$ cat config.mk
export PLATFORM = asap7
export DESIGN_NAME = acc_multi_predecoder
export DESIGN_NICKNAME = d
export VERILOG_FILES = /design/src/rtl/acc_multi_predecoder.sv
export SDC_FILE = /design/constraint.sdc
export NUM_CORES = 1
export LEC_CHECK = 0
export ABC_AREA = 1
export CAP_MARGIN = 20
export CORE_AREA = 1.5 1.5 5.6 5.8
export CORNER = TC
export CTS_BUF_LIST = BUFx8_ASAP7_75t_R
export CTS_CLUSTER_SIZE = 40
export DETAILED_ROUTE_END_ITERATION = 8
export DIE_AREA = 0 0 7.1 7.3
export DONT_BUFFER_PORTS = 1
export MAX_ROUTING_LAYER = M5
export SETUP_SLACK_MARGIN = 10.0
export SLEW_MARGIN = 10
export SYNTH_ARGS = -nofsm -noshare
export SYNTH_HDL_FRONTEND = slang
export SYNTH_SLANG_ARGS = --single-unit
$ cat constraint.sdc
# times in ps, capacitances in fF
create_clock -name clk_i -period 170 [get_ports clk_i]
set_input_delay 8.5 -clock clk_i [delete_from_list [all_inputs] [get_ports clk_i]]
set_output_delay 8.5 -clock clk_i [all_outputs]
set_load 10 [all_outputs]
$ cat src/rtl/acc_multi_predecoder.sv
// ============================================================================
//  Module   : acc_multi_predecoder
//  Brief    : Registered multi-extension offload predecoder with fixed-priority
//             match resolution and a valid/ready response channel.
//  Revision : 1.0
// ============================================================================
`default_nettype none

module acc_multi_predecoder #(
    parameter int unsigned NUM_EXT     = 2,
    parameter int unsigned NUM_INSTR   = 4,
    parameter int unsigned INSTR_WIDTH = 32,
    parameter int unsigned NUM_RS      = 3,
    parameter int unsigned NUM_WB      = 2,
    parameter int unsigned ID_WIDTH    = 4,
    parameter int unsigned EXT_W       = (NUM_EXT > 1) ? $clog2(NUM_EXT) : 1,
    parameter logic [NUM_EXT*NUM_INSTR-1:0][INSTR_WIDTH-1:0] INSTR_DATA   = '1,
    parameter logic [NUM_EXT*NUM_INSTR-1:0][INSTR_WIDTH-1:0] INSTR_MASK   = '0,
    parameter logic [NUM_EXT*NUM_INSTR-1:0][NUM_RS-1:0]      INSTR_USE_RS = '0,
    parameter logic [NUM_EXT*NUM_INSTR-1:0][NUM_WB-1:0]      INSTR_WB     = '0
) (
    input  logic                   clk_i,
    input  logic                   rst_i,
    input  logic [NUM_EXT-1:0]     ext_en_i,
    input  logic                   q_valid_i,
    output logic                   q_ready_o,
    input  logic [INSTR_WIDTH-1:0] q_instr_data_i,
    input  logic [ID_WIDTH-1:0]    q_id_i,
    output logic                   p_valid_o,
    input  logic                   p_ready_i,
    output logic                   p_accept_o,
    output logic [EXT_W-1:0]       p_ext_o,
    output logic [NUM_RS-1:0]      p_use_rs_o,
    output logic [NUM_WB-1:0]      p_writeback_o,
    output logic                   p_multi_o,
    output logic [ID_WIDTH-1:0]    p_id_o,
    output logic                   conflict_o,
    input  logic                   conflict_clr_i
);

    localparam int unsigned c_num_entries = NUM_EXT * NUM_INSTR;

    logic [c_num_entries-1:0]        w_entry_match;
    logic [NUM_EXT-1:0]              w_ext_match;
    logic [NUM_EXT-1:0]              w_hit;
    logic [NUM_EXT-1:0][NUM_RS-1:0]  w_ext_rs;
    logic [NUM_EXT-1:0][NUM_WB-1:0]  w_ext_wb;
    logic                            w_accept;
    logic                            w_multi;
    logic [EXT_W-1:0]                w_ext;
    logic [NUM_RS-1:0]               w_rs;
    logic [NUM_WB-1:0]               w_wb;
    logic                            w_q_ready;
    logic                            w_capture;

    logic                            r_valid;
    logic                            r_accept;
    logic [EXT_W-1:0]                r_ext;
    logic [NUM_RS-1:0]               r_use_rs;
    logic [NUM_WB-1:0]               r_wb;
    logic                            r_multi;
    logic [ID_WIDTH-1:0]             r_id;
    logic                            r_conflict;

    // Padding entries (data bits outside the mask) can never satisfy this compare.
    generate
        for (genvar k = 0; k < c_num_entries; k++) begin : g_entry
            assign w_entry_match[k] = ((INSTR_MASK[k] & q_instr_data_i) == INSTR_DATA[k]);
        end
    endgenerate

    always_comb begin
        w_ext_match = '0;
        w_ext_rs    = '0;
        w_ext_wb    = '0;
        for (int e = 0; e < NUM_EXT; e++) begin
            for (int i = 0; i < NUM_INSTR; i++) begin
                if (w_entry_match[e*NUM_INSTR+i]) begin
                    w_ext_match[e] = 1'b1;
                    w_ext_rs[e]    = w_ext_rs[e] | INSTR_USE_RS[e*NUM_INSTR+i];
                    w_ext_wb[e]    = w_ext_wb[e] | INSTR_WB[e*NUM_INSTR+i];
                end
            end
        end
    end

    assign w_hit = w_ext_match & ext_en_i;

    // Lowest-index hit wins; any later hit only flags a multi-match.
    always_comb begin
        w_accept = 1'b0;
        w_multi  = 1'b0;
        w_ext    = '0;
        w_rs     = '0;
        w_wb     = '0;
        for (int e = 0; e < NUM_EXT; e++) begin
            if (w_hit[e]) begin
                if (!w_accept) begin
                    w_accept = 1'b1;
                    w_ext    = EXT_W'(e);
                    w_rs     = w_ext_rs[e];
                    w_wb     = w_ext_wb[e];
                end else begin
                    w_multi  = 1'b1;
                end
            end
        end
    end

    assign w_q_ready = !rst_i && (!r_valid || p_ready_i);
    assign w_capture = q_valid_i && w_q_ready;

    always_ff @(posedge clk_i) begin
        if (rst_i) begin
            r_valid  <= 1'b0;
            r_accept <= 1'b0;
            r_ext    <= '0;
            r_use_rs <= '0;
            r_wb     <= '0;
            r_multi  <= 1'b0;
            r_id     <= '0;
        end else if (w_capture) begin
            r_valid  <= 1'b1;
            r_accept <= w_accept;
            r_ext    <= w_ext;
            r_use_rs <= w_rs;
            r_wb     <= w_wb;
            r_multi  <= w_multi;
            r_id     <= q_id_i;
        end else if (p_ready_i) begin
            r_valid  <= 1'b0;
        end
    end

    // Set has priority over a coincident clear.
    always_ff @(posedge clk_i) begin
        if (rst_i) begin
            r_conflict <= 1'b0;
        end else if (w_capture && w_multi) begin
            r_conflict <= 1'b1;
        end else if (conflict_clr_i) begin
            r_conflict <= 1'b0;
        end
    end

    assign q_ready_o     = w_q_ready;
    assign p_valid_o     = r_valid;
    assign p_accept_o    = r_accept;
    assign p_ext_o       = r_ext;
    assign p_use_rs_o    = r_use_rs;
    assign p_writeback_o = r_wb;
    assign p_multi_o     = r_multi;
    assign p_id_o        = r_id;
    assign conflict_o    = r_conflict;

endmodule

`default_nettype wire

# Word level (Yosys, flattened, before mapping)
# Index checks and enable logic that the tools add are counted.
[op_classes]
muxes = 2
n_reduce_logical = 6
[op_table]
columns = ["op", "count"]
rows = [
  ["logical AND 1 bit", 2],
  ["logical NOT 1 bit", 2],
  ["two-way mux 1 bit", 2],
  ["nonzero test 2 bit", 1],
  ["logical OR 1 bit", 1],
]
[word_totals]
regBits = 5
inputBits = 43
output_inout_bits = 15
word_cells = 10

# Logic depth before layout (Yosys ltp)
# Gate-level depths: netlist (run 1).
[depth]
word_depth = 5
depth_mapped = 5
depth_no_buf = 4

# Worst setup path before layout (run 1)
# No wires, ideal clock.
[synth_timing]
path_kind = "reg2reg"
from = "register r_valid, in the netlist p_valid_o"
to = "register r_id[0], in the netlist p_id_o[0]"
setup_ps = 20.9
arrival_ps = 153.5
required_time_ps = 149.1
setup_slack_ps = -4.5
stages_incl_launch_ff = 5
path_buffers = 0
synth_period_minus_slack_ps = 174.5
cell_sequence = "DFFHQNx1 > NOR2x2 > NOR2x2 > NAND2x2 > OAI21x1"
[synth_between]
elab_chain_len = 4
[synth_lines]
columns = ["element", "line", "rtl"]
rows = [
  ["start: declaration", "56", "logic r_valid;"],
  ["start signal: assignment", "115", "r_valid <= 1'b0;"],
  ["start signal: assignment", "123", "r_valid <= 1'b1;"],
  ["start signal: assignment", "131", "r_valid <= 1'b0;"],
  ["logical NOT 1 bit", "110", "assign w_q_ready = !rst_i && (!r_valid || p_ready_i);"],
  ["logical OR 1 bit", "110", ""],
  ["logical AND 1 bit", "110", ""],
  ["via q_ready_o", "26", "output logic q_ready_o,"],
  ["logical AND 1 bit", "111", "assign w_capture = q_valid_i && w_q_ready;"],
  ["end signal: assignment", "129", "r_id <= q_id_i;"],
  ["end: declaration", "62", "logic [ID_WIDTH-1:0] r_id;"],
]
# The timed path passes the listed nets, and every way through them passes these cells.
# A chain may end at the register's enable or synchronous reset.

# Worst setup path in the final report (run 1)
[layout_timing]
from = "register r_valid, in the netlist p_valid_o"
to = "output port q_ready_o"
[layout_between]
elab_chain_len = 3
[layout_lines]
columns = ["element", "line"]
rows = [
  ["logical NOT 1 bit", "110"],
  ["logical OR 1 bit", "110"],
  ["logical AND 1 bit", "110"],
  ["end: declaration", "26"],
]
# Every way passes these cells.

==> reports/qor.txt, run 1 <==
status -> finished with violations
failing checks -> setup timing
Routed WL -> 118 µm
PortBufs -> 0
DR pass1 iterations -> 1
CP max-delay cell -> DFFHQNx1
Critical Path Start Type -> register
CTS sink cnt -> 5
critical path class -> reg2out
GRT Total Usage -> 0.04018
YS warnings -> 1
RSZ-0062 raised after global routing -> true
Data arrival, critical path -> 167 ps
worst reg2reg path depth -> 5
die width -> 7.100 µm
clock skew -> 0.8965 ps
Vias -> 401
CTS tree -> built
Place WS -> 19.59 ps
H-tree depth -> 1
worst path bufs/invs -> 1
Gate Count Post-Synth -> 44
count leader, synth -> INVx1
min-delay src -> p_ready_i
area share of the largest cell type after synthesis -> 0.3058
largest net degree at the start of global routing -> 7
Syn Area/Cell -> 0.1084 µm²
Std-Cell Rows -> 15
max_cap viols -> 0
slack of the worst reg-to-reg path -> 8 ps
Critical Path, Cell by Cell -> NOR2x2 -> NOR2x2 -> BUFx6f
CP max stage delay -> 64 ps
max-slew violations -> 0
Post-synth top cells -> 10 x INVx1, 9 x BUFx2, 9 x OAI21x1
final hold violation count -> 0
Remaining DRCs -> 0
I/O pin cnt -> 58
Worst Tran Pin Value -> 97.75 ps
Worst path top cell family by delay -> flip-flops
cell taking the most area after synthesis -> DFFHQNx1
synthesized cell area -> 4.768 µm²
share of layout cells above drive strength 1 -> 0.5143
area post-placement -> 5.278 µm²
total core area -> 16.40 µm²
cell count of the worst hold path -> 3
Starting Density -> 0.2907
hold_ws -> 1.399 ps
die area -> 51.83 µm²
clock root buffer -> BUFx8
Max-Slew Margin vs Limit -> 0.6945
Tmin final -> 175.7 ps
crit-path most repeated cell -> NOR2x2
via/cell ratio -> 4.010
global-route wire length before repair -> 180 µm
Post-synth top flop -> DFFHQNx1
sequential area share after synthesis -> 0.3058
post-route setup slack -> -5.693 ps
antenna cell count -> 0
Cell Pwr Density -> 21500 nW/µm²
vias in the first global route -> 430
Critical Path Sink Type -> output port
antenna violation net count after detailed routing -> 0
Chip Height -> 7.300 µm
Seq cells post-synth -> 5
final instance area -> 7.669 µm²
post-synthesis async set-or-reset flop share -> 0
routed wire length per instance -> 1.180 µm
Total Power -> 164.9 µW
crit path max fanout -> 3
worst min-delay path endpoint -> p_valid_o$_SDFFE_PP0P_
Clock Path Buffers -> 2
Min-Delay Path Class -> in2reg
RePlAce Congestion -> 0.5148
detailed placer's ending HPWL -> 79.30 µm
fmax -> 5692 MHz
period utilization -> 1.033
initial drt markers -> 0
Fillers -> 98
worst r2r dst -> p_id_o[0]$_SDFFE_PP0P_
VDD IR max -> 0.005503 V
gr ovfl total -> 0
area grow syn2layout -> 60.84%
Synth cell types -> 11
largest cells by area after synthesis -> DFFHQNx1 31%, OAI21x1 22%, BUFx2 14%
clk slew on worst S/H paths -> 10 ps
cts bufs inserted -> 3
Worst EP required -> 162 ps
Nets -> 114
final setup fails -> 2
Worst-Skew Late Latency -> 41 ps
Leakage -> 6.229 nW
reg2reg start -> p_valid_o$_SDFFE_PP0P_
[tightest hold or removal path, stage by stage]
cell and delay, ps:
NOR2x2 7, OA21x2 22, BUFx2 17
[report_power, final]
| part | leakage (nW) | total [mW] | switching [mW] | internal, mW |
|---|---|---|---|---|
| Clock | 0.742 | 0.0773 | 0.0169 | 0.0604 |
| Sequential | 1.13 | 0.0408 | 0.00253 | 0.0383 |
| Combinational | 4.36 | 0.0468 | 0.0344 | 0.0124 |
[metrics by stage]
| stage | setup TNS, ps | cells | utilization |
|---|---|---|---|
| 4_1_cts | -15.21 | 98 | 0.4533 |
| 6_report | -6.717 | 100 | 0.4676 |
| 2_1_floorplan | -0.1255 | 52 | - |
| 3_5_place_dp | 0 | 73 | 0.3218 |
| 3_3_place_gp | 0 | 73 | 0.3218 |
| 5_1_grt | -16.27 | 100 | 0.4676 |
[flip-flops by register name, indices dropped and copies added, names as in the netlist]
register,cells
p_id_o,4
p_valid_o,1
[per-layer routing]
metal  global-route usage  wire length [µm]  vias up
M1                      -                 -      162
M2                0.04485                38      192
M3                0.05485                48       34
M4                0.02920                17       13
M5                0.02629                13        0
M6                      -                 0        0
M7                      -                 0        -
[worst max-delay path by stage]
stage,cells past startpoint,to,from,slack (ps)
after global routing,3,q_ready_o,p_valid_o$_SDFFE_PP0P_,-11
after floorplan,4,p_id_o[0]$_SDFFE_PP0P_,p_valid_o$_SDFFE_PP0P_,-0.03
after detailed placement,4,p_id_o[1]$_SDFFE_PP0P_,p_valid_o$_SDFFE_PP0P_,20
final,3,q_ready_o,p_valid_o$_SDFFE_PP0P_,-6
after global placement,4,p_id_o[2]$_SDFFE_PP0P_,p_valid_o$_SDFFE_PP0P_,21
after CTS,3,q_ready_o,p_valid_o$_SDFFE_PP0P_,-11
[logic make-up (layout without fill, tap and decap cells)]
group / Yosys count / count (layout) / synth area share
simple gates: 7 / 7 / 0.1651
other cells: 1 / 9 / 0.009174
compound gates: 10 / 10 / 0.2416
buf+inv: 21 / 39 / 0.2783
flops: 5 / 5 / 0.3058
[repair_timing]
item / in CTS / in global routing
endpoints found under the setup margin: 2 / 6
gates resized for setup: 2 / 4
setup buffers: 0 / 2
pin swaps: 0 / 3
hold buffers: 21 / 0
hold endpoints to repair: 5 / 0
[layout make-up]
cell class              count  area [µm²]  share of cell area
flip-flops and latches      5       1.458              0.1901
well taps                  30      0.8748              0.1141
repair buffers             24       1.852              0.2414
clock buffers               3      0.5249             0.06844
inverters                  11      0.5832             0.07605
multi-input cells          17       1.939              0.2529
tie cells                   9      0.3937             0.05133
clock inverters             1     0.04374            0.005703
[layout by cell type (no fill, tap or decap), types with 2 or more instances in the layout]
cell	n
BUFx2	21
BUFx3	2
OAI21x1	9
INVx1	7
BUFx8	3
INVx2	4
NOR2x2	2
TIELOx1	9
DFFHQNx1	5
NOR2x1	4
No activity file was read; power rests on OpenSTA's default activity.
==> run 2: changes to the inputs <==
--- a/config.mk
+++ b/config.mk
@@ -7,14 +7,18 @@
 export LEC_CHECK = 0
 export ABC_AREA = 1
 export CAP_MARGIN = 20
-export CORE_AREA = 1.5 1.5 5.6 5.8
+export CELL_PAD_IN_SITES_DETAIL_PLACEMENT = 0
+export CELL_PAD_IN_SITES_GLOBAL_PLACEMENT = 2
+export CORE_ASPECT_RATIO = 0.9
+export CORE_MARGIN = 1.5
+export CORE_UTILIZATION = 26
 export CORNER = TC
 export CTS_BUF_LIST = BUFx8_ASAP7_75t_R
 export CTS_CLUSTER_SIZE = 40
 export DETAILED_ROUTE_END_ITERATION = 8
-export DIE_AREA = 0 0 7.1 7.3
 export DONT_BUFFER_PORTS = 1
 export MAX_ROUTING_LAYER = M5
+export PLACE_DENSITY_LB_ADDON = 0.1
 export SETUP_SLACK_MARGIN = 10.0
 export SLEW_MARGIN = 10
 export SYNTH_ARGS = -nofsm -noshare
==> reports/qor.txt, run 2 (same netlist as run 1, synthesis figures left out) <==
most frequent cells in the layout -> 12 x BUFx2, 9 x OAI21x1, 9 x TIELOx1
Seq pwr share -> 0.248
CP max-delay cell -> DFFHQNx1
die width -> 7.513 µm
RePlAce Congestion -> 0.5022
Total Power -> 163.1 µW
detailed placer's ending HPWL -> 84.20 µm
largest net degree at the start of global routing -> 6
Worst-Skew Late Latency -> 41 ps
gr ovfl total -> 0
H-tree depth -> 1
routed wire length per instance -> 1.144 µm
PortBufs -> 0
period utilization -> 0.9834
fin util -> 0.4182
Cell Pwr Density -> 23010 nW/µm²
Logic pwr share -> 0.281
Seq. cell area -> 1.458 µm²
Leakage -> 5.451 nW
fmax -> 5982 MHz
Worst EP required -> 162 ps
VDD IR max -> 0.006800 V
Max-Slew Margin vs Limit -> 0.6983
Critical Path Start Type -> register
Clk pwr share -> 0.471
most common cell after layout, fill and taps aside -> BUFx2
DR pass1 iterations -> 1
Vias -> 370
share of layout cells above drive strength 1 -> 0.4355
GRT Total Usage -> 0.03548
Data arrival, critical path -> 159 ps
Nets -> 106
cts bufs inserted -> 3
Chip Height -> 7.062 µm
final hold violation count -> 0
critical path class -> reg2out
area grow syn2layout -> 48.61%
M2 Track Usage GR -> 0.04348
CP max stage delay -> 59 ps
clk slew on worst S/H paths -> 9 ps
DR WL M4 -> 18 µm
crit path max fanout -> 2
GRT busiest layer -> M2
Psw -> 53.40 µW
cell internal pwr -> 109.7 µW
M2 WL -> 36 µm
max_cap viols -> 0
final setup fails -> 0
Fillers -> 97
total core area -> 16.94 µm²
Worst Tran Pin Value -> 96.55 ps
vias in the first global route -> 396
global-route wire length before repair -> 173 µm
area taken by multi-input logic gates -> 1.939 µm²
Critical Path Sink Type -> output port
Remaining DRCs -> 0
Std-Cell Rows -> 14
M4 Use GR -> 0.03585
antenna cell count -> 0
M3 WL -> 36 µm
clock root buffer -> BUFx8
GRT M3 Usage -> 0.04093
via/cell ratio -> 4.111
Starting Density -> 0.2814
die area -> 53.06 µm²
worst path bufs/invs -> 3
max-slew violations -> 0
Sw Ratio -> 0.3275
RSZ-0062 raised after global routing -> true
Min-Delay Path Class -> in2reg
status -> finished, final reports clean
I/O pin cnt -> 58
CTS tree -> built
Critical Path, Cell by Cell -> BUFx3 -> INVx2 -> BUFx6f
Routed WL -> 103 µm
number of flip-flops under the largest register name -> 4
initial drt markers -> 0
antenna violation net count after detailed routing -> 0
Tmin final -> 167.2 ps
Worst path top cell family by delay -> flip-flops
CTS sink cnt -> 5
Clock Path Buffers -> 2
clock skew -> 0.5372 ps
-- run 2: changes by cell type in the layout (fill, tap and decap cells not counted) --
cell / change
BUFx2: -9
BUFx6f: +1
INVx1: +1
INVx2: -1
-- run 2: power by group through the flow --
stage / Sequential, mW / Clock [mW] / Combinational, mW
6_report: 0.0404 / 0.0768 / 0.0458
5_1_grt: 0.0406 / 0.0805 / 0.0473
4_1_cts: 0.0402 / 0.0777 / 0.0458
3_5_place_dp: 0.0412 / 0 / 0.0366
3_3_place_gp: 0.0411 / 0 / 0.0366
2_1_floorplan: 0.0410 / 0 / 0.0398
-- run 2: per-layer routing --
| layer | vias up | share of wire |
|---|---|---|
| M7 | - | 0 |
| M3 | 32 | 0.35 |
| M1 | 146 | - |
| M2 | 177 | 0.35 |
| M6 | 0 | 0 |
| M4 | 15 | 0.17 |
| M5 | 0 | 0.11 |
-- run 2: final cells by class --
cell class,count,share of cell area
well taps,28,0.1152
tie cells,9,0.05556
multi-input cells,17,0.2737
clock buffers,3,0.07407
clock inverters,1,0.006173
repair buffers,16,0.1893
flip-flops and latches,5,0.2058
inverters,11,0.08025
-- run 2: path summary, 6_finish.rpt --
kind                                              from  slack, ps                      to  cells after the start
worst max register to register  p_valid_o$_SDFFE_PP0P_         15  p_id_o[2]$_SDFFE_PP0P_                      4
worst max-delay path            p_valid_o$_SDFFE_PP0P_          3               p_valid_o                      3
worst min-delay path                         q_id_i[1]          1  p_id_o[1]$_SDFFE_PP0P_                      4
worst min register to register  p_id_o[0]$_SDFFE_PP0P_         70  p_id_o[0]$_SDFFE_PP0P_                      3
-- run 2: stage by stage --
step	TNS, ps	hold WS, ps	cells	instance area [µm²]	setup slack (ps)
2_1_floorplan	-0.1255	12.82	52	5.118	-0.03136
3_3_place_gp	0	13.40	72	5.307	21.31
3_5_place_dp	0	13.56	72	5.307	19.36
4_1_cts	0	1.211	90	7.057	2.070
5_1_grt	-2.175	2.453	90	7.086	-1.337
6_report	0	1.383	90	7.086	2.819
-- run 2: repair_timing --
item / in CTS / in global routing
hold buffers: 12 / 0
setup buffers: 2 / 0
endpoints found under the hold margin: 5 / 0
pin swaps: 2 / 3
gates resized for setup: 5 / 2
setup endpoints to repair: 2 / 5
-- run 2: worst register-to-register path, stage by stage, from the launching register on --
cell and delay [ps]:
DFFHQNx1 59, BUFx3 28, OAI21x1 27, OAI21x1 18, OAI21x1 10
==> run 3: changes to the inputs <==
--- a/config.mk
+++ b/config.mk
@@ -10,7 +10,7 @@
 export CELL_PAD_IN_SITES_DETAIL_PLACEMENT = 0
 export CELL_PAD_IN_SITES_GLOBAL_PLACEMENT = 2
 export CORE_ASPECT_RATIO = 0.9
-export CORE_MARGIN = 1.5
+export CORE_MARGIN = 1
 export CORE_UTILIZATION = 26
 export CORNER = TC
 export CTS_BUF_LIST = BUFx8_ASAP7_75t_R
==> reports/qor.txt, run 3 (same netlist as run 1, synthesis figures left out) <==
vias in the first global route -> 356
worst reg2reg path depth -> 5
max-slew violations -> 0
Worst Tran Pin Value -> 97.12 ps
via/cell ratio -> 3.854
Total Power -> 160.8 µW
reg2reg start -> p_valid_o$_SDFFE_PP0P_
die width -> 6.513 µm
critical path class -> reg2out
Remaining DRCs -> 0
I/O pin cnt -> 58
area grow syn2layout -> 45.25%
largest net degree at the start of global routing -> 6
area taken by multi-input logic gates -> 1.939 µm²
Fillers -> 104
Starting Density -> 0.2814
antenna cell count -> 0
final hold violation count -> 0
post-route setup slack -> -2.118 ps
Worst EP required -> 162 ps
clock root buffer -> BUFx8
Data arrival, critical path -> 164 ps
DR pass1 iterations -> 2
H-tree depth -> 1
PortBufs -> 0
cell count of the worst hold path -> 4
period utilization -> 1.012
Vias -> 343
Std-Cell Rows -> 14
total core area -> 16.94 µm²
Seq. cell area -> 1.458 µm²
Min-Delay Path Class -> in2reg
antenna violation net count after detailed routing -> 0
gr ovfl total -> 0
fmax -> 5810 MHz
area post-placement -> 5.220 µm²
share of layout cells above drive strength 1 -> 0.4098
Tmin final -> 172.1 ps
hold_ws -> 1.275 ps
cts bufs inserted -> 3
max_cap viols -> 0
worst r2r dst -> p_id_o[2]$_SDFFE_PP0P_
Critical Path Start Type -> register
Max-Slew Margin vs Limit -> 0.6965
initial drt markers -> 10
clock skew -> 0.5599 ps
CTS tree -> built
die area -> 39.48 µm²
RSZ-0062 raised after global routing -> true
most frequent cells in the layout -> 12 x BUFx2, 9 x INVx1, 9 x OAI21x1, 9 x TIELOx1, 5 x DFFHQNx1
routed wire length per instance -> 0.9101 µm
crit path max fanout -> 3
number of flip-flops under the largest register name -> 4
min-delay src -> q_id_i[1]
RePlAce Congestion -> 0.4840
Routed WL -> 81 µm
Clock Path Buffers -> 2
VDD IR max -> 0.005584 V
Worst-Skew Late Latency -> 41 ps
Leakage -> 5.184 nW
most common cell after layout, fill and taps aside -> BUFx2
GRT Total Usage -> 0.03849
Critical Path Sink Type -> output port
worst min-delay path endpoint -> p_id_o[1]$_SDFFE_PP0P_
detailed placer's ending HPWL -> 72 µm
clk slew on worst S/H paths -> 9 ps
global-route wire length before repair -> 131 µm
final instance area -> 6.926 µm²
Nets -> 105
slack of the worst reg-to-reg path -> 12 ps
status -> finished with violations
Chip Height -> 6.062 µm
Cell Pwr Density -> 23210 nW/µm²
CTS sink cnt -> 5
failing checks -> setup timing
final setup fails -> 1
run 3: cell types whose count changed in the layout (fill, tap and decap cells not counted):
cell / change
INVx2: -1
BUFx6f: -1
INVx1: +1
run 3: final cells by class:
class                   instances  area share
clock buffers                   3     0.07579
clock inverters                 1    0.006316
inverters                      11     0.08000
multi-input cells              17      0.2800
flip-flops and latches          5      0.2105
well taps                      28      0.1179
tie cells                       9     0.05684
repair buffers                 15      0.1726
run 3: timing repair:
action	in CTS	in global routing
setup buffers	1	1
pin swaps	7	6
cloned	0	0
setup endpoints to repair	2	8
endpoints found under the hold margin	5	0
hold buffers	12	0
resized for setup	2	2
run 3: metrics by stage:
step	setup slack (ps)	util	std cells	setup TNS (ps)
floorplan	-0.03136	-	52	-0.1255
global placement	21.18	0.3081	71	0
detailed placement	19.79	0.3081	71	0
CTS	-7.064	0.4019	88	-10.25
global route	-5.603	0.4088	89	-9.259
finish	-2.118	0.4088	89	-2.118
run 3: power breakdown:
group          switching, mW  internal, mW  leakage (nW)
Combinational         0.0340       0.00993          3.31
Sequential           0.00231        0.0383          1.13
Clock                 0.0158        0.0603         0.742
run 3: worst max-delay path: stages (launching register included):
cell	delay, ps
DFFHQNx1	64
NOR2x2	20
NOR2x2	14
BUFx6f	24
run 3: how the worst max path moves through the flow:
stage                                 from                      to  slack, ps
detailed placement  p_valid_o$_SDFFE_PP0P_  p_id_o[2]$_SDFFE_PP0P_         20
global placement    p_valid_o$_SDFFE_PP0P_  p_id_o[0]$_SDFFE_PP0P_         21
global route        p_valid_o$_SDFFE_PP0P_               q_ready_o         -6
floorplan           p_valid_o$_SDFFE_PP0P_  p_id_o[0]$_SDFFE_PP0P_      -0.03
CTS                 p_valid_o$_SDFFE_PP0P_               q_ready_o         -7
finish              p_valid_o$_SDFFE_PP0P_               q_ready_o         -2
run 3: metal layers:
metal	wire, µm	vias up	track usage	part of all wire
M1	-	144	-	-
M2	24	160	0.04060	0.30
M3	36	28	0.05321	0.44
M4	13	11	0.04077	0.16
M5	7	0	0.01367	0.086
M6	0	0	-	0
M7	0	-	-	0
